## src/rtl/ysyx_24070016_mem_arbiter.sv

```systemverilog
// ysyx_24070016_mem_arbiter: shares one data-memory port between the IFU (read-only)
// and the LSU (read/write) with round-robin arbitration and one outstanding transaction.
//
// Ports:
//   clock, reset                  system clock, synchronous active-high reset
//   ifu_req_*/ifu_addr            IFU fetch request (valid/ready)
//   ifu_resp_*/ifu_rdata          IFU fetch response (valid/ready), raw word
//   lsu_req_*/lsu_wen/op/addr/wdata  LSU load/store request (valid/ready)
//   lsu_resp_*/lsu_rdata          LSU response, extended load data (0 for stores)
//   mem_req_*/mem_wen/addr/wdata/mask  memory request (valid/ready)
//   mem_resp_valid/mem_rdata      memory response pulse and raw low-aligned data
//   bus_err                       sticky flag set when a transaction times out
module ysyx_24070016_mem_arbiter #(
  parameter int unsigned TIMEOUT_CYCLES = 255,
  parameter int unsigned ADDR_W         = 32
) (
  input  logic              clock,
  input  logic              reset,
  input  logic              ifu_req_valid,
  output logic              ifu_req_ready,
  input  logic [ADDR_W-1:0] ifu_addr,
  output logic              ifu_resp_valid,
  input  logic              ifu_resp_ready,
  output logic [31:0]       ifu_rdata,
  input  logic              lsu_req_valid,
  output logic              lsu_req_ready,
  input  logic              lsu_wen,
  input  logic [2:0]        lsu_op,
  input  logic [ADDR_W-1:0] lsu_addr,
  input  logic [31:0]       lsu_wdata,
  output logic              lsu_resp_valid,
  input  logic              lsu_resp_ready,
  output logic [31:0]       lsu_rdata,
  output logic              mem_req_valid,
  input  logic              mem_req_ready,
  output logic              mem_wen,
  output logic [ADDR_W-1:0] mem_addr,
  output logic [31:0]       mem_wdata,
  output logic [7:0]        mem_mask,
  input  logic              mem_resp_valid,
  input  logic [31:0]       mem_rdata,
  output logic              bus_err
);

  localparam int unsigned  CNT_W    = 16;
  localparam logic [CNT_W-1:0] CNT_LAST = CNT_W'(TIMEOUT_CYCLES - 1);
  localparam logic         OWN_IFU  = 1'b0;
  localparam logic         OWN_LSU  = 1'b1;
  localparam logic [2:0]   OP_W     = 3'b010;

  typedef enum logic [1:0] {
    S_IDLE  = 2'd0,
    S_ISSUE = 2'd1,
    S_WAIT  = 2'd2,
    S_RESP  = 2'd3
  } state_e;

  state_e              state_q, state_d;
  // Owner of the current transaction; doubles as the round-robin last grant.
  logic                owner_q, owner_d;
  logic [2:0]          op_q, op_d;
  logic [CNT_W-1:0]    cnt_q, cnt_d;
  logic                mem_req_valid_q, mem_req_valid_d;
  logic                mem_wen_q, mem_wen_d;
  logic [ADDR_W-1:0]   mem_addr_q, mem_addr_d;
  logic [31:0]         mem_wdata_q, mem_wdata_d;
  logic [7:0]          mem_mask_q, mem_mask_d;
  logic                ifu_resp_valid_q, ifu_resp_valid_d;
  logic [31:0]         ifu_rdata_q, ifu_rdata_d;
  logic                lsu_resp_valid_q, lsu_resp_valid_d;
  logic [31:0]         lsu_rdata_q, lsu_rdata_d;
  logic                bus_err_q, bus_err_d;
  logic                grant_ifu_c;
  logic                resp_done_c;

  // Byte-lane mask encoding for an LSU op; illegal ops select no lane.
  function automatic logic [7:0] op_mask(input logic [2:0] op);
    case (op)
      3'b000, 3'b100: op_mask = 8'h01;
      3'b001, 3'b101: op_mask = 8'h02;
      3'b010:         op_mask = 8'h04;
      default:        op_mask = 8'h00;
    endcase
  endfunction

  // Sign/zero extension of low-aligned load data; illegal ops return 0.
  function automatic logic [31:0] load_ext(input logic [2:0] op, input logic [31:0] raw);
    case (op)
      3'b000:  load_ext = {{24{raw[7]}}, raw[7:0]};
      3'b001:  load_ext = {{16{raw[15]}}, raw[15:0]};
      3'b010:  load_ext = raw;
      3'b100:  load_ext = {24'h0, raw[7:0]};
      3'b101:  load_ext = {16'h0, raw[15:0]};
      default: load_ext = 32'h0;
    endcase
  endfunction

  // IFU wins when alone or when the LSU was granted last.
  assign grant_ifu_c = ifu_req_valid && (!lsu_req_valid || (owner_q == OWN_LSU));
  assign resp_done_c = (owner_q == OWN_IFU) ? ifu_resp_ready : lsu_resp_ready;

  // State register and all registered outputs.
  always_ff @(posedge clock) begin
    if (reset) begin
      state_q          <= S_IDLE;
      owner_q          <= OWN_LSU;
      op_q             <= 3'b000;
      cnt_q            <= '0;
      mem_req_valid_q  <= 1'b0;
      mem_wen_q        <= 1'b0;
      mem_addr_q       <= '0;
      mem_wdata_q      <= 32'h0;
      mem_mask_q       <= 8'h00;
      ifu_resp_valid_q <= 1'b0;
      ifu_rdata_q      <= 32'h0;
      lsu_resp_valid_q <= 1'b0;
      lsu_rdata_q      <= 32'h0;
      bus_err_q        <= 1'b0;
    end else begin
      state_q          <= state_d;
      owner_q          <= owner_d;
      op_q             <= op_d;
      cnt_q            <= cnt_d;
      mem_req_valid_q  <= mem_req_valid_d;
      mem_wen_q        <= mem_wen_d;
      mem_addr_q       <= mem_addr_d;
      mem_wdata_q      <= mem_wdata_d;
      mem_mask_q       <= mem_mask_d;
      ifu_resp_valid_q <= ifu_resp_valid_d;
      ifu_rdata_q      <= ifu_rdata_d;
      lsu_resp_valid_q <= lsu_resp_valid_d;
      lsu_rdata_q      <= lsu_rdata_d;
      bus_err_q        <= bus_err_d;
    end
  end

  // Next-state, latched fields and combinational request readies.
  always_comb begin
    state_d          = state_q;
    owner_d          = owner_q;
    op_d             = op_q;
    cnt_d            = cnt_q;
    mem_req_valid_d  = mem_req_valid_q;
    mem_wen_d        = mem_wen_q;
    mem_addr_d       = mem_addr_q;
    mem_wdata_d      = mem_wdata_q;
    mem_mask_d       = mem_mask_q;
    ifu_resp_valid_d = ifu_resp_valid_q;
    ifu_rdata_d      = ifu_rdata_q;
    lsu_resp_valid_d = lsu_resp_valid_q;
    lsu_rdata_d      = lsu_rdata_q;
    bus_err_d        = bus_err_q;
    ifu_req_ready    = 1'b0;
    lsu_req_ready    = 1'b0;

    case (state_q)
      S_IDLE: begin
        if (grant_ifu_c) begin
          ifu_req_ready   = 1'b1;
          owner_d         = OWN_IFU;
          op_d            = OP_W;
          mem_req_valid_d = 1'b1;
          mem_wen_d       = 1'b0;
          mem_addr_d      = ifu_addr;
          mem_wdata_d     = 32'h0;
          mem_mask_d      = 8'h04;
          state_d         = S_ISSUE;
        end else if (lsu_req_valid) begin
          lsu_req_ready   = 1'b1;
          owner_d         = OWN_LSU;
          op_d            = lsu_op;
          mem_req_valid_d = 1'b1;
          mem_wen_d       = lsu_wen;
          mem_addr_d      = lsu_addr;
          mem_wdata_d     = lsu_wdata;
          mem_mask_d      = op_mask(lsu_op);
          state_d         = S_ISSUE;
        end
      end

      S_ISSUE: begin
        if (mem_req_ready) begin
          mem_req_valid_d = 1'b0;
          cnt_d           = '0;
          state_d         = S_WAIT;
        end
      end

      S_WAIT: begin
        cnt_d = cnt_q + CNT_W'(1);
        // A response in the timeout cycle still wins over the abort.
        if (mem_resp_valid || (cnt_q == CNT_LAST)) begin
          bus_err_d = bus_err_q | ~mem_resp_valid;
          state_d   = S_RESP;
          if (owner_q == OWN_IFU) begin
            ifu_resp_valid_d = 1'b1;
            ifu_rdata_d      = mem_resp_valid ? mem_rdata : 32'h0;
          end else begin
            lsu_resp_valid_d = 1'b1;
            lsu_rdata_d      = (mem_resp_valid && !mem_wen_q) ? load_ext(op_q, mem_rdata) : 32'h0;
          end
        end
      end

      S_RESP: begin
        if (resp_done_c) begin
          ifu_resp_valid_d = 1'b0;
          lsu_resp_valid_d = 1'b0;
          state_d          = S_IDLE;
        end
      end

      default: state_d = S_IDLE;
    endcase
  end

  assign ifu_resp_valid = ifu_resp_valid_q;
  assign ifu_rdata      = ifu_rdata_q;
  assign lsu_resp_valid = lsu_resp_valid_q;
  assign lsu_rdata      = lsu_rdata_q;
  assign mem_req_valid  = mem_req_valid_q;
  assign mem_wen        = mem_wen_q;
  assign mem_addr       = mem_addr_q;
  assign mem_wdata      = mem_wdata_q;
  assign mem_mask       = mem_mask_q;
  assign bus_err        = bus_err_q;

endmodule

```

## config.mk

```make
export PLATFORM = ihp-sg13g2
export DESIGN_NAME = ysyx_24070016_mem_arbiter
export DESIGN_NICKNAME = d
export VERILOG_FILES = /design/src/rtl/ysyx_24070016_mem_arbiter.sv
export SDC_FILE = /design/constraint.sdc
export NUM_CORES = 1
export LEC_CHECK = 0
export BUFFER_PORTS_ARGS = -buffer_cell sg13g2_buf_2
export CAP_MARGIN = 15
export CORE_MARGIN = 20
export CORE_UTILIZATION = 52
export DETAILED_ROUTE_END_ITERATION = 8
export GPL_TIMING_DRIVEN = 0
export PLACE_DENSITY = 0.83
export SLEW_MARGIN = 15
export SYNTH_ARGS = -nofsm -noshare
export SYNTH_HDL_FRONTEND = slang
export SYNTH_SLANG_ARGS = --single-unit
export TNS_END_PERCENT = 30
```

## constraint.sdc

```tcl
create_clock -name clock -period 1.4 [get_ports clock]
set_input_delay 0.21 -clock clock [delete_from_list [all_inputs] [get_ports clock]]
set_output_delay 0.21 -clock clock [all_outputs]
set_load 0.03 [all_outputs]
```

## ihp-sg13g2_excerpts/config.mk

```make
# From ihp-sg13g2/config.mk (excerpt)
# The design's config.mk overrides what is set with ?=.
export DONT_USE_CELLS += \
sg13g2_lgcp_1 \
sg13g2_sighold \
sg13g2_slgcp_1 \
sg13g2_dfrbp_2
export IO_PLACER_V ?= Metal2
export IO_PLACER_H ?= Metal3
export CORE_MARGIN ?= 17.5
export PLACE_DENSITY ?= 0.65
export MIN_ROUTING_LAYER    ?= Metal2
export MAX_ROUTING_LAYER    ?= Metal5
```

## ihp-sg13g2_excerpts/tech.lef

```lef
# From ihp-sg13g2/lef/sg13g2_tech.lef (excerpt)
LAYER Metal2
  TYPE ROUTING ;
  DIRECTION VERTICAL ;
  PITCH 0.48 ;
  WIDTH 0.20 ;
END Metal2
LAYER Metal3
  TYPE ROUTING ;
  DIRECTION HORIZONTAL ;
  PITCH 0.42 ;
  WIDTH 0.20 ;
END Metal3
LAYER Metal4
  TYPE ROUTING ;
  DIRECTION VERTICAL ;
  PITCH 0.48 ;
  WIDTH 0.20 ;
END Metal4
LAYER Metal5
  TYPE ROUTING ;
  DIRECTION HORIZONTAL ;
  PITCH 0.42 ;
  WIDTH 0.20 ;
END Metal5
# From ihp-sg13g2/lef/sg13g2_stdcell.lef (excerpt)
SITE CoreSite
  CLASS CORE ;
  SIZE 0.48 BY 3.78 ;
END CoreSite
```

## ihp-sg13g2_excerpts/setRC.tcl

```tcl
# From ihp-sg13g2/setRC.tcl (excerpt)
# Resistance in kohm and capacitance in pF, per um of wire. Final timing uses extracted values instead.
set_layer_rc -layer Metal2 -resistance 2.53519E-03 -capacitance 1.69121E-04
set_layer_rc -layer Metal3 -resistance 1.54329E-03 -capacitance 1.82832E-04
set_layer_rc -layer Metal4 -resistance 6.31424E-04 -capacitance 1.66454E-04
set_layer_rc -layer Metal5 -resistance 6.84051E-04 -capacitance 8.57431E-05
set_wire_rc -signal -resistance 2.07259E-03 -capacitance 1.73072E-04
set_wire_rc -clock -resistance 2.48603E-03 -capacitance 1.44812E-04
```

## ihp-sg13g2_excerpts/cells.lib

```liberty
/* Parts of the Liberty data used for synthesis and timing (excerpt, values as in the source).
   Cells: for some kinds of gate, the type with the most total area after synthesis (run 1). It also
   covers part of the worst setup path after layout (run 1). Delay tables are given for some arcs of
   that path, cut to the rows and columns near its slews and loads. Other cells, attributes and
   tables are omitted. */
/* ihp-sg13g2/lib/sg13g2_stdcell_typ_1p20V_25C.lib */
library (sg13g2_stdcell_typ_1p20V_25C) {
  delay_model : table_lookup;
  capacitive_load_unit (1,pf);
  leakage_power_unit : "1pW";
  time_unit : "1ns";
  voltage_unit : "1V";
  nom_temperature : 25;
  nom_voltage : 1.2;
  operating_conditions (sg13g2_stdcell_typ_1p20V_25C) {
    process : 1;
    temperature : 25;
    voltage : 1.2;
  }
  lu_table_template (TIMING_DELAY_7x7ds1) {
    variable_1 : input_net_transition;
    variable_2 : total_output_net_capacitance;
  }
  cell (sg13g2_a21o_1) {
    area : 12.7008;
    cell_leakage_power : 158.296;
    pin (X) {
      direction : "output";
      function : "((A1*A2)+B1)";
      max_capacitance : 0.3;
    }
    pin (A1) {
      direction : "input";
      capacitance : 0.00271758;
    }
    pin (A2) {
      direction : "input";
      capacitance : 0.00280734;
    }
    pin (B1) {
      direction : "input";
      capacitance : 0.00263163;
    }
  }
  cell (sg13g2_and3_1) {
    area : 12.7008;
    pin (X) {
      direction : "output";
      function : "(A*B*C)";
      max_capacitance : 0.3;
      timing () {
        related_pin : "A";
        timing_sense : positive_unate;
        timing_type : combinational;
        cell_rise (TIMING_DELAY_7x7ds1) {
          index_1 ("0.0186, 0.0966");
          index_2 ("0.001, 0.0234, 0.039");
          values ( \
            "0.0899004, 0.165508, 0.209471", \
            "0.1217, 0.197818, 0.242069" \
          );
        }
      }
    }
    pin (A) {
      direction : "input";
      capacitance : 0.00253572;
    }
    pin (B) {
      direction : "input";
      capacitance : 0.00251441;
    }
    pin (C) {
      direction : "input";
      capacitance : 0.00252248;
    }
  }
  cell (sg13g2_buf_4) {
    area : 14.5152;
    pin (X) {
      direction : "output";
      function : "A";
      max_capacitance : 1.2;
      timing () {
        related_pin : "A";
        timing_sense : positive_unate;
        timing_type : combinational;
        cell_fall (TIMING_DELAY_7x7ds1) {
          index_1 ("0.0186, 0.0966, 0.174");
          index_2 ("0.001, 0.0936");
          values ( \
            "0.0624446, 0.126646", \
            "0.0998451, 0.165055", \
            "0.124525, 0.191821" \
          );
        }
      }
    }
    pin (A) {
      direction : "input";
      capacitance : 0.00370215;
    }
  }
  cell (sg13g2_buf_8) {
    area : 23.5872;
    pin (X) {
      direction : "output";
      function : "A";
      max_capacitance : 2.4;
      timing () {
        related_pin : "A";
        timing_sense : positive_unate;
        timing_type : combinational;
        cell_rise (TIMING_DELAY_7x7ds1) {
          index_1 ("0.0186, 0.0966");
          index_2 ("0.001, 0.1872, 0.312");
          values ( \
            "0.0558704, 0.128711, 0.172578", \
            "0.0936785, 0.167695, 0.211413" \
          );
        }
      }
    }
    pin (A) {
      direction : "input";
      capacitance : 0.00856578;
    }
  }
  cell (sg13g2_dfrbpq_1) {
    area : 48.9888;
    cell_leakage_power : 510.516;
    pin (Q) {
      direction : "output";
      function : "IQ";
      max_capacitance : 0.3;
    }
    pin (CLK) {
      direction : "input";
      capacitance : 0.00276968;
    }
    pin (D) {
      direction : "input";
      capacitance : 0.00141962;
    }
    pin (RESET_B) {
      direction : "input";
      capacitance : 0.00508666;
    }
    ff (IQ,IQN) {
      clear : "RESET_B'";
      clocked_on : "CLK";
      next_state : "D";
    }
  }
  cell (sg13g2_dfrbpq_2) {
    area : 50.8032;
    pin (Q) {
      direction : "output";
      function : "IQ";
      max_capacitance : 0.6;
      timing () {
        related_pin : "CLK";
        timing_sense : non_unate;
        timing_type : rising_edge;
        cell_fall (TIMING_DELAY_7x7ds1) {
          index_1 ("0.0186, 0.0966, 0.174");
          index_2 ("0.001, 0.0468");
          values ( \
            "0.166796, 0.229169", \
            "0.204373, 0.266674", \
            "0.229688, 0.291984" \
          );
        }
      }
    }
    pin (CLK) {
      direction : "input";
      capacitance : 0.00277906;
    }
    pin (D) {
      direction : "input";
      capacitance : 0.00142328;
    }
    pin (RESET_B) {
      direction : "input";
      capacitance : 0.00513072;
    }
    ff (IQ,IQN) {
      clear : "RESET_B'";
      clocked_on : "CLK";
      next_state : "D";
    }
  }
  cell (sg13g2_nor2_1) {
    area : 7.2576;
    cell_leakage_power : 82.9235;
    pin (Y) {
      direction : "output";
      function : "!(A+B)";
      max_capacitance : 0.3;
    }
    pin (A) {
      direction : "input";
      capacitance : 0.00304068;
    }
    pin (B) {
      direction : "input";
      capacitance : 0.00291906;
    }
  }
  cell (sg13g2_nor2_2) {
    area : 10.8864;
    pin (Y) {
      direction : "output";
      function : "!(A+B)";
      max_capacitance : 0.3;
      timing () {
        related_pin : "B";
        timing_sense : negative_unate;
        timing_type : combinational;
        cell_rise (TIMING_DELAY_7x7ds1) {
          index_1 ("0.0186, 0.0966");
          index_2 ("0.001, 0.0234");
          values ( \
            "0.0310609, 0.0993172", \
            "0.0515849, 0.133242" \
          );
        }
      }
    }
    pin (A) {
      direction : "input";
      capacitance : 0.00580332;
    }
    pin (B) {
      direction : "input";
      capacitance : 0.00560432;
    }
  }
}
```

# Yosys cells after proc, flatten, opt, wreduce, memory -nomap -nowiden
# Cells that the tools add are included.
# Widths: inputs -> output; s select.
[totals]
regBits = 163
latchBits = 0
mem_bits_rw = 0
rom_bits = 0
wordCells = 100
memories = 0
[classes]
add_sub_neg = 1
n_mul = 0
n_div = 0
n_lt_le_gt_ge = 0
eq_ne = 18
n_shift = 0
muxes = 40
bitwise = 3
n_reduce_logical = 24
[op_table]
columns = ["op", "count"]
rows = [
  ["$mux 32", 6],
  ["$pmux 32 s5", 1],
  ["$pmux 16 s2", 1],
  ["$mux 1", 17],
  ["$add 16x1->16 const B", 1],
  ["$eq 16x8->1 const B", 1],
  ["$mux 16", 1],
  ["$mux 8", 2],
  ["$eq 3x3->1 const B", 4],
  ["$reduce_and 4->1", 3],
  ["$mux 2", 5],
  ["$ne 2x2->1 const B", 5],
  ["$pmux 3 s3", 1],
  ["$reduce_and 3->1", 3],
  ["$pmux 2 s4", 1],
  ["$reduce_bool 2->1", 4],
  ["$eq 3x1->1 const B", 2],
  ["$eq 3x2->1 const B", 2],
  ["$logic_not 3->1", 2],
  ["$mux 3", 2],
  ["$pmux 1 s2", 3],
  ["$reduce_and 2->1", 3],
  ["$eq 2x2->1 const B", 2],
  ["$reduce_or 2->1", 2],
  ["8 further kinds", 12],
]

# Depth between registers and ports, before layout
# Gate-level depths: netlist (run 1).
[depth]
depth_word = 5
mapped_depth = 9

# Worst setup path after synthesis (run 1)
# OpenSTA, ideal clock, no wires.
[synth_path]
kind = "reg2reg"
startpoint = "register cnt_q[1]"
endpoint = "register ifu_rdata_q[10] (netlist: ifu_rdata[10])"
arrival_ns = 1.095
required_ns = 1.281
slack_ns = 0.186
path_stages_with_launch = 10
path_buffers = 4
period_less_slack_ns = 1.214
path_cell_list = "dfrbpq_1 -> buf_8 -> nand4_1 -> nor3_1 -> and2_1 -> buf_8 -> o21ai_1 -> buf_4 -> buf_8 -> a21o_1"
[synth_via]
elab_chain_len = 3
[synth_rtl]
columns = ["element", "line", "text"]
rows = [
  ["start, declared", "62", "logic [CNT_W-1:0] cnt_q, cnt_d;"],
  ["start signal, assigned", "123", "cnt_q <= cnt_d;"],
  ["$eq 16x8->1", "192", "if (mem_resp_valid || (cnt_q == CNT_LAST)) begin"],
  ["$logic_or 1x1->1", "192", ""],
  ["$reduce_and 3->1 (no source line)", "--", ""],
  ["end signal, assigned", "130", "ifu_rdata_q <= ifu_rdata_d;"],
  ["end, declared", "69", "logic [31:0] ifu_rdata_q, ifu_rdata_d;"],
]
# Every way passes these cells.
# A chain may end at the register's enable or synchronous reset.

# Worst setup path in the final report (run 1)
[layout_path]
startpoint = "register state_q[0]"
endpoint = "output lsu_req_ready"
[layout_via]
elab_chain_len = 2
[layout_rtl]
columns = ["element", "line", "text"]
rows = [
  ["start, declared", "58", "state_e state_q, state_d;"],
  ["start signal, assigned", "120", "state_q <= state_d;"],
  ["$logic_not 2->1", "156", "case (state_q)"],
  ["$mux 1", "156", ""],
  ["end, declared", "26", "output logic lsu_req_ready,"],
]
# Every way passes these cells.

# Use of the excerpt's cells after synthesis (run 1)
[synth_cell_usage]
columns = ["lib_cell", "count", "area_um2"]
rows = [
  ["dfrbpq_1", 158, 7740.2],
  ["nor2_1", 119, 863.7],
  ["a21o_1", 58, 736.6],
  ["buf_8", 9, 212.3],
  ["buf_4", 4, 58.1],
  ["and3_1", 2, 25.4],
  ["types not in the excerpt (28)", 423, 4287.5],
  ["total", 773, 13923.8],
]

# Worst setup path after layout (run 1), arc by arc
# Extracted parasitics: loads include the wires, and delays are computed at the effective capacitance, not at the whole load.
[layout_launch]
kind = "reg2out"
launch_clk_at_ns = 0.3677
[layout_arcs]
columns = ["lib_cell", "arc", "edge_in_out", "wire_delay_in_ns", "input_transition_ns", "load_pF", "cell_delay_ns", "t_out_ns"]
rows = [
  ["dfrbpq_2", "CLK->Q", "rise->fall", 0.0000, 0.0260, 0.0112, 0.1843, 0.5520],
  ["buf_4", "A->X", "fall->fall", 0.0001, 0.0307, 0.0103, 0.0747, 0.6268],
  ["buf_4", "A->X", "fall->fall", 0.0001, 0.0232, 0.0324, 0.0862, 0.7131],
  ["nor2_2", "B->Y", "fall->rise", 0.0005, 0.0382, 0.0084, 0.0599, 0.7735],
  ["and3_1", "A->X", "rise->rise", 0.0001, 0.0537, 0.0109, 0.1376, 0.9112],
  ["buf_8", "A->X", "rise->rise", 0.0001, 0.0606, 0.0388, 0.0908, 1.0021],
  ["buf_8", "A->X", "rise->rise", 0.0011, 0.0333, 0.0443, 0.0797, 1.0829],
  ["buf_8", "A->X", "rise->rise", 0.0008, 0.0346, 0.0398, 0.0785, 1.1622],
]
[layout_path_end]
arrival_ns = 1.1632
required_ns = 1.1900
slack_ns = 0.0268

==> reports/metrics.cfg, run 1 <==
[run_status]
outcome=finished, violations left
violations=max-fanout violations

[final_layout]
fin_cells=1327
fillers=1078
post-route-cell-area_um2=19990
final_nets=1467
final_layout_size_suffix_gt1_share_pct=31.05
post-route-util_pct=77.16
n_antenna_cell=0
final_cell_mix=buf_2 (305), tiehi (158), dfrbpq_1 (152), nor2_1 (118), buf_1 (71)
areaGrowthSynthToFinish_pct=43.57
layout_commonest_cell=buf_2

[setup_path]
cp.required_ns=1.19
start_kind=register
cp-end-kind=output pin
cp_slowest_cell=dfrbpq_2
cp.depth=7
r2r_cells=8
path_delay_family=buffers and inverters
arrival_ns=1.16
crit_top_cell=buf_8
crit_chain=buf_4 -> buf_4 -> nor2_2 -> and3_1 -> buf_8 -> buf_8 -> buf_8
critPathBufInv=5
worstSetupPathType=reg2out
critPathMaxFanout=8
critical-path-max-stage-delay_ns=0.18

[route]
wl_metal3_um=15630
first_pass_iters=5
drt_iter0_markers=437
vias_per_cell=5.519
wl_per_cell_um=28.49
routed_wl_um=37810
metal2_length_um=20280
drtAntennaViolNets=0
top_layer=Metal5
vias=7324
drc=0
metal4_length_um=1905

[power_and_ir_drop]
p_comb_share_pct=11.7
leakage_nw=527.6
pwr-share-seq_pct=50.3
p_int_mw=10.41
p_per_area_nw_per_um2=643.9
p_sw_share_pct=19.12
power_switching_mw=2.461
ir_worst_vdd_mv=10.46
p_clk_share_pct=38.1

[grt]
grt.overflow.total=0
antenna_found_initial=0
grt_max_degree=17
grt.total_usage_pct=11.79
grt_pass1_vias=7414
grt_pass1_wl_um=55600

[timing]
fanout_violations=1
slew_violations=0
clock_skew_ns=0.007493
setup_slack_ns=0.02679
relSlewSlack_pct=84.64
finalCritPeriodShare_pct=98.09
finalSetupViolCount=0
fmax_mhz=728.2
tightest_slew_ns=0.3852
finalHoldViolCount=0
post-route-min-period_ns=1.373
rsz0062_at_grt=true

[logic_synthesis]
synth_area_um2=13930
synth.ff_latch_count=158
yosysWarnings=1
synth_area_per_cell_um2=18.01
synth_comb_area_leader=simple AND/OR/NAND/NOR gates
muxShareOfSynthArea_pct=4.561
yosysSeqAreaShare_pct=55.59
synth_cells=773
synth_xor_area_share_pct=0.7297
yosys.area_share.simple_pct=20.34
synth_compound_area_share_pct=12.73
synth_cell_types=34

[place]
place_hpwl_um=29650
gp_congestion=0.6268
placed_cells=1262
port_buffers=276
place_area_um2=17980
pre_cts_ws_ns=-0.2738

[floorplanning]
pin_count=283
die_w_um=203.6
dieArea_um2=41470
fp-row-count=42
start_util_pct=53.75
core-area_um2=25910
n_tap_cell=0
die_y_um=203.6

[clock_tree]
cts.sinks=158
clk_pin_slew_ns=0.03
cts_root_buffer=buf_8
cts_max_path_buffers=3
cts_buffers=49
cts_tree=built
worstSkewPairLatency_ns=0.37
htreeDepth=5

[run]
cap_violations=0

[hold_path]
hold_path_class=in2reg
hold_depth=3

-- power groups by stage --
stage | combinational, mW | sequential, mW | clock [mW]
after CTS | 1.45 | 6.47 | 4.93
after global placement | 1.28 | 6.51 | 0
final | 1.50 | 6.47 | 4.90
after floorplan | 0.640 | 6.68 | 0
after detailed placement | 1.38 | 6.51 | 0
after global routing | 1.62 | 6.48 | 5.13
-- worst min-delay path: stages --
cell and delay [ns]:
buf_2 0.07, nand2_1 0.03, o21ai_1 0.05
-- layer usage --
layer / vias to the layer above / GRT usage (%)
Metal5: - / 0
Metal4: 2 / 0.5188
Metal3: 253 / 17.30
Metal2: 3348 / 30.96
Metal1: 3721 / -
-- Yosys cell counts (all sizes together) --
library cell / n / area [µm²]
nand2b: 16 / 145.2
nand4: 4 / 43.55
o21ai: 35 / 317.5
nand3b: 36 / 457.2
nor4: 2 / 21.77
nor3: 48 / 450.0
tiehi: 1 / 7.258
a221oi: 2 / 29.03
and4: 3 / 45.36
tielo: 1 / 7.258
nand2: 32 / 235.9
xor2: 3 / 43.55
inv: 15 / 81.65
dfrbpq: 158 / 7740
or4: 2 / 29.03
xnor2: 4 / 58.06
a21o: 58 / 736.6
or2: 3 / 27.22
and2: 37 / 335.7
nor2: 119 / 863.7
mux2: 35 / 635.0
and3: 2 / 25.40
nand3: 6 / 54.43
or3: 2 / 25.40
a22oi: 46 / 499.0
buf: 74 / 745.7
a21oi: 21 / 190.5
nor2b: 8 / 72.58
-- cell families (layout without fill, tap and decap cells) --
group	after synthesis	count (layout)
mux	35	35
simple gates	320	320
buf+inv	89	482
xor+xnor	7	7
flops	158	158
compound gates	162	162
other cells	2	163
-- registers in the layout, summed over array words and instances (netlist names) --
signal          count
mem_addr           32
ifu_resp_valid      1
ifu_rdata          32
lsu_resp_valid      1
op_q                3
mem_req_valid       1
owner_q             1
mem_wdata          32
lsu_rdata          32
cnt_q              16
mem_mask            3
bus_err             1
state_q             2
mem_wen             1
-- final timing paths --
check | endpoint | from | slack (ns)
hold / removal | lsu_rdata[2] | mem_rdata[2] | 0.02
setup reg to reg | cnt_q[11] | cnt_q[1] | 0.04
setup / recovery | lsu_req_ready | state_q[0] | 0.03
hold reg to reg | bus_err | bus_err | 0.29
-- layout make-up --
cell class	instances	area, µm²	area share, %
multi-input combinational	524	5418	27.10
tie	163	1183	5.917
clock inverter	2	10.89	0.05445
timing repair buffer	347	3315	16.58
sequential	158	7751	38.77
buffer	69	727.6	3.639
inverter	15	83.46	0.4175
clock buffer	49	1504	7.523
-- stage by stage --
| step | power, mW | hold slack, ns | TNS [ns] |
|---|---|---|---|
| 2_1_floorplan | 7.320 | 0.2805 | 0 |
| 3_3_place_gp | 7.789 | 0.2786 | 0 |
| 3_5_place_dp | 7.889 | 0.2848 | -18.33 |
| 4_1_cts | 12.84 | 0.002767 | -0.005393 |
| 5_1_grt | 13.23 | 0.001840 | -0.1239 |
| 6_report | 12.87 | 0.02224 | 0 |
-- repair_timing --
action                                  in CTS  in global routing
resized for setup                           44                 41
endpoints found under the setup margin     121                105
setup buffers                               10                  5
hold buffers                                 4                  0
endpoints found under the hold margin        4                  0
pin swaps                                    8                  8
No activity file was read; power rests on OpenSTA's default activity.
==> run 2, diff against run 1 <==
--- a/config.mk
+++ b/config.mk
@@ -8,10 +8,11 @@
 export BUFFER_PORTS_ARGS = -buffer_cell sg13g2_buf_2
 export CAP_MARGIN = 15
 export CORE_MARGIN = 20
-export CORE_UTILIZATION = 52
+export CORE_UTILIZATION = 53
+export CTS_BUF_LIST = sg13g2_buf_8
 export DETAILED_ROUTE_END_ITERATION = 8
 export GPL_TIMING_DRIVEN = 0
-export PLACE_DENSITY = 0.83
+export PLACE_DENSITY = 0.84
 export SLEW_MARGIN = 15
 export SYNTH_ARGS = -nofsm -noshare
 export SYNTH_HDL_FRONTEND = slang
==> reports/metrics.cfg, run 2 (synthesis gave the netlist of run 1 again) <==
[clock_tree]
postCtsHoldBufs=0
cts.sinks=158
clk_pin_slew_ns=0.03
htreeDepth=5
cts_buffers=49
worstSkewPairLatency_ns=0.30
cts_tree=built
cts_root_buffer=buf_8
cts_max_path_buffers=3

[grt]
antenna_found_initial=0
grt.overflow.total=0
globalRoute.busiestLayer=Metal2
gr-usage-metal4_pct=0.3551
gr-usage-metal3_pct=17.69
grt_max_degree=17
grt_pass1_vias=7351
grt.total_usage_pct=11.33
metal2_usage_pct=28.50
grt_pass1_wl_um=52620

[floorplanning]
pin_count=283
fp-row-count=42
start_util_pct=54.22
dieArea_um2=40840
die_w_um=202.1
core-area_um2=25680
die_y_um=202.1
n_tap_cell=0

[power_and_ir_drop]
ir_worst_vdd_mv=20.17
p_per_area_nw_per_um2=606.2
leakage_nw=524.1

[setup_path]
start_kind=register
arrival_ns=1.17
cp-end-kind=output pin
worstSetupPathType=reg2out
critPathMaxFanout=8
cp_slowest_cell=dfrbpq_1
cp.required_ns=1.19
critical-path-max-stage-delay_ns=0.19
crit_chain=buf_4 -> buf_4 -> nor2_2 -> and3_2 -> buf_2 -> buf_8 -> buf_8

[place]
placed_cells=1262
gp_congestion=0.6221
place_hpwl_um=28500
port_buffers=276

[route]
vias_per_cell=5.335
drt_iter0_markers=298
drc=0
drtAntennaViolNets=0
vias=7063
first_pass_iters=4
routed_wl_um=35660
wl_per_cell_um=26.93

[timing]
clock_skew_ns=0.006638
fmax_mhz=723.8
finalSetupViolCount=0
finalCritPeriodShare_pct=98.69
whs_ns=0.08296
tightest_slew_ns=0.3894
finalHoldViolCount=0
rsz0062_at_grt=true
fanout_violations=1
relSlewSlack_pct=84.47
post-route-min-period_ns=1.382
slew_violations=0

[final_layout]
layout_commonest_cell=buf_2
final_cell_mix=buf_2 (305), tiehi (158), dfrbpq_1 (150), nor2_1 (118), buf_1 (74)
final_layout_size_suffix_gt1_share_pct=30.89
areaGrowthSynthToFinish_pct=40.35
fin_cells=1324
final_nets=1464
n_antenna_cell=0

[run]
cap_violations=0

[hold_path]
hold_path_class=in2reg

[run_status]
outcome=finished, violations left
violations=max-fanout violations

[run 2: what timing repair did]
item / in CTS / in global routing
endpoints found under the setup margin: 104 / 116
pin swaps: 8 / 9
gates resized for setup: 33 / 46
setup buffers: 8 / 7
cloned: 0 / 0
[run 2: metal layers]
| layer | routed length [µm] | share of wire [%] |
|---|---|---|
| Metal5 | 4 | 0.011 |
| Metal2 | 19020 | 53 |
| Metal4 | 1375 | 3.9 |
| Metal3 | 15260 | 43 |
[run 2: final timing paths]
| kind | endpoint | startpoint | cells after the start | slack, ns |
|---|---|---|---|---|
| max | lsu_req_ready | state_q[0] | 7 | 0.02 |
| min | lsu_rdata[2] | mem_rdata[2] | 3 | 0.08 |
| max reg2reg | lsu_rdata[13] | cnt_q[9] | 9 | 0.04 |
| min reg2reg | lsu_resp_valid | lsu_resp_valid | 2 | 0.29 |
[run 2: area by class of cell]
class / count / area (µm²)
clock buffers: 49 / 1156
plain buffers: 70 / 720.3
flip-flops and latches: 158 / 7755
inverters: 15 / 81.65
tie cells: 163 / 1183
fillers: 1108 / 6136
clock inverters: 2 / 10.89
repair buffers: 343 / 3241
multi-input cells: 524 / 5398
[run 2: worst max-delay path, delay by kind of cell, from the launching register on]
| family | cells | cell delay [ns] |
|---|---|---|
| DFF | 1 | 0.19 |
| buffers and inverters | 5 | 0.44 |
| and+or+nand+nor | 2 | 0.25 |
[run 2: metrics by stage]
stage                     TNS, ns  total power, mW  util (%)  instance area (µm²)  setup slack, ns
final                           0            11.85     76.11                19540          0.01833
after CTS                       0            11.79     75.14                19300         0.003780
after global placement          0            7.785     68.52                17600          0.02804
after global routing      -0.1493            12.21     76.11                19540         -0.05243
after detailed placement   -14.60            7.874     69.99                17980          -0.2526
after floorplan                 0            7.320         -                15090           0.1862
[run 2: power breakdown]
group | internal (mW) | switching, mW | total [mW]
clock network | 2.56 | 1.35 | 3.91
logic | 0.621 | 0.844 | 1.46
registers | 6.39 | 0.0783 | 6.47
total | 9.58 | 2.27 | 11.8
==> run 3, diff against run 2 <==
--- a/config.mk
+++ b/config.mk
@@ -12,7 +12,9 @@
 export CTS_BUF_LIST = sg13g2_buf_8
 export DETAILED_ROUTE_END_ITERATION = 8
 export GPL_TIMING_DRIVEN = 0
+export HOLD_SLACK_MARGIN = 0.15
 export PLACE_DENSITY = 0.84
+export SETUP_SLACK_MARGIN = 0.4
 export SLEW_MARGIN = 15
 export SYNTH_ARGS = -nofsm -noshare
 export SYNTH_HDL_FRONTEND = slang
==> reports/metrics.cfg, run 3 (synthesis gave the netlist of run 1 again) <==
[run_status]
outcome=finished, violations left
violations=max-fanout violations, negative setup slack

[power_and_ir_drop]
p_comb_share_pct=17.6
p_per_area_nw_per_um2=566.8
p_clk_share_pct=31.6
p_int_mw=10.08
pwr-share-seq_pct=50.7
p_sw_share_pct=21.16
power_switching_mw=2.705
ir_worst_vdd_mv=8.747
leakage_nw=462.2

[grt]
grt.overflow.total=0
grt.total_usage_pct=13.83
antenna_found_initial=0
grt_pass1_vias=8231
grt_max_degree=17
grt_pass1_wl_um=63810

[floorplanning]
dieArea_um2=40840
core-area_um2=25680
fp-row-count=42
start_util_pct=54.22
pin_count=283
n_tap_cell=0
die_y_um=202.1
die_w_um=202.1

[route]
vias_per_cell=6.480
drtAntennaViolNets=0
wl_metal3_um=19460
metal4_length_um=6993
routed_wl_um=52550
metal2_length_um=26070
first_pass_iters=5
top_layer=Metal5
drc=0
wl_per_cell_um=36.77
drt_iter0_markers=844
vias=9260

[clock_tree]
cts.sinks=158
cts_tree=built
htreeDepth=5
worstSkewPairLatency_ns=0.31
cts_max_path_buffers=3
clk_pin_slew_ns=0.03
cts_buffers=49
cts_root_buffer=buf_8

[final_layout]
final_cell_mix=buf_2 (297), tiehi (158), dfrbpq_1 (146), nor2_1 (101), buf_8 (81)
final_layout_size_suffix_gt1_share_pct=34.50
final_nets=1569
n_antenna_cell=0
post-route-cell-area_um2=22550
layout_commonest_cell=buf_2
areaGrowthSynthToFinish_pct=61.91

[timing]
finalSetupViolCount=19
setup_slack_ns=-0.1135
finalHoldViolCount=0
clock_skew_ns=0.009549
slew_violations=0
rsz0062_at_grt=true
relSlewSlack_pct=88.35
fanout_violations=1
post-route-min-period_ns=1.513
finalCritPeriodShare_pct=108.1
fmax_mhz=660.7
tightest_slew_ns=0.2921

[setup_path]
cp.required_ns=1.55
critPathMaxFanout=8
start_kind=register
cp-end-kind=register
worstSetupPathType=reg2reg
arrival_ns=1.67

[run]
cap_violations=0

[place]
place_hpwl_um=29090
port_buffers=276
pre_cts_ws_ns=-0.2340
gp_congestion=0.6289
place_area_um2=18020

[hold_path]
hold_path_class=in2reg

==> run 3: cell count changes in the layout (fill, tap and decap cells not counted), moves of 8 or more <==
| cell | change |
|---|---|
| nor3_2 | +20 |
| nor2_1 | -17 |
| buf_16 | +31 |
| buf_2 | -8 |
| nor3_1 | -20 |
| dlygate4sd3_1 | +67 |
| nor2_2 | +17 |
| buf_8 | +14 |
==> run 3: worst paths after layout <==
kind	start	end	slack [ns]	cells after the start
worst min-delay path	mem_resp_valid	bus_err	0.18	4
worst max-delay path	owner_q	mem_wdata[6]	-0.11	10
worst max register to register	owner_q	mem_wdata[6]	-0.11	10
worst min register to register	bus_err	bus_err	0.29	2
==> run 3: repair_timing <==
action                     CTS  global route
hold endpoints to repair    77             0
setup buffers               24            25
pin swaps                   18           104
hold buffers                67             0
resized for setup          109           136
setup endpoints to repair  159           159
==> run 3: metal layers <==
metal   up-vias  track usage, %
Metal1     3945               -
Metal2     4455           37.64
Metal3      848           18.87
Metal4       12           1.130
Metal5        -               0
==> run 3: metrics by stage <==
| step | total power [mW] | util (%) | instances | hold slack [ns] | setup TNS [ns] |
|---|---|---|---|---|---|
| 5_1_grt | 13.08 | 87.80 | 1429 | 0.1698 | -3.680 |
| 3_5_place_dp | 7.883 | 70.19 | 1262 | 0.2816 | -11.53 |
| 2_1_floorplan | 7.328 | - | 934 | 0.2805 | 0 |
| 4_1_cts | 12.12 | 83.04 | 1404 | 0.1531 | 0 |
| 3_3_place_gp | 7.791 | 68.72 | 1210 | 0.2758 | 0 |
| 6_report | 12.78 | 87.80 | 1429 | 0.1811 | -0.3826 |
==> run 3: area by class of cell <==
cell class,instances,area [µm²]
Tie cell,163,1183
Multi-Input combinational cell,524,5663
Fill cell,635,3133
Buffer,74,1288
Clock buffer,49,1156
Sequential cell,158,7762
Inverter,15,83.46
Clock inverter,2,10.89
Timing Repair Buffer,444,5401
==> run 3: power by group through the flow <==
stage,Combinational [mW],Sequential (mW),Clock (mW)
finish,2.25,6.49,4.04
global route,2.35,6.49,4.23
CTS,1.71,6.47,3.94
detailed placement,1.37,6.51,0
global placement,1.28,6.51,0
floorplan,0.648,6.68,0
==> run 3: critical path: stages (launching register included) <==
cell and delay (ns):
dfrbpq_1 0.19, buf_8 0.09, o21ai_1 0.09, buf_2 0.11
and3_1 0.14, buf_8 0.09, buf_1 0.13, buf_2 0.13
buf_4 0.12, a22oi_1 0.12, nor2_1 0.15
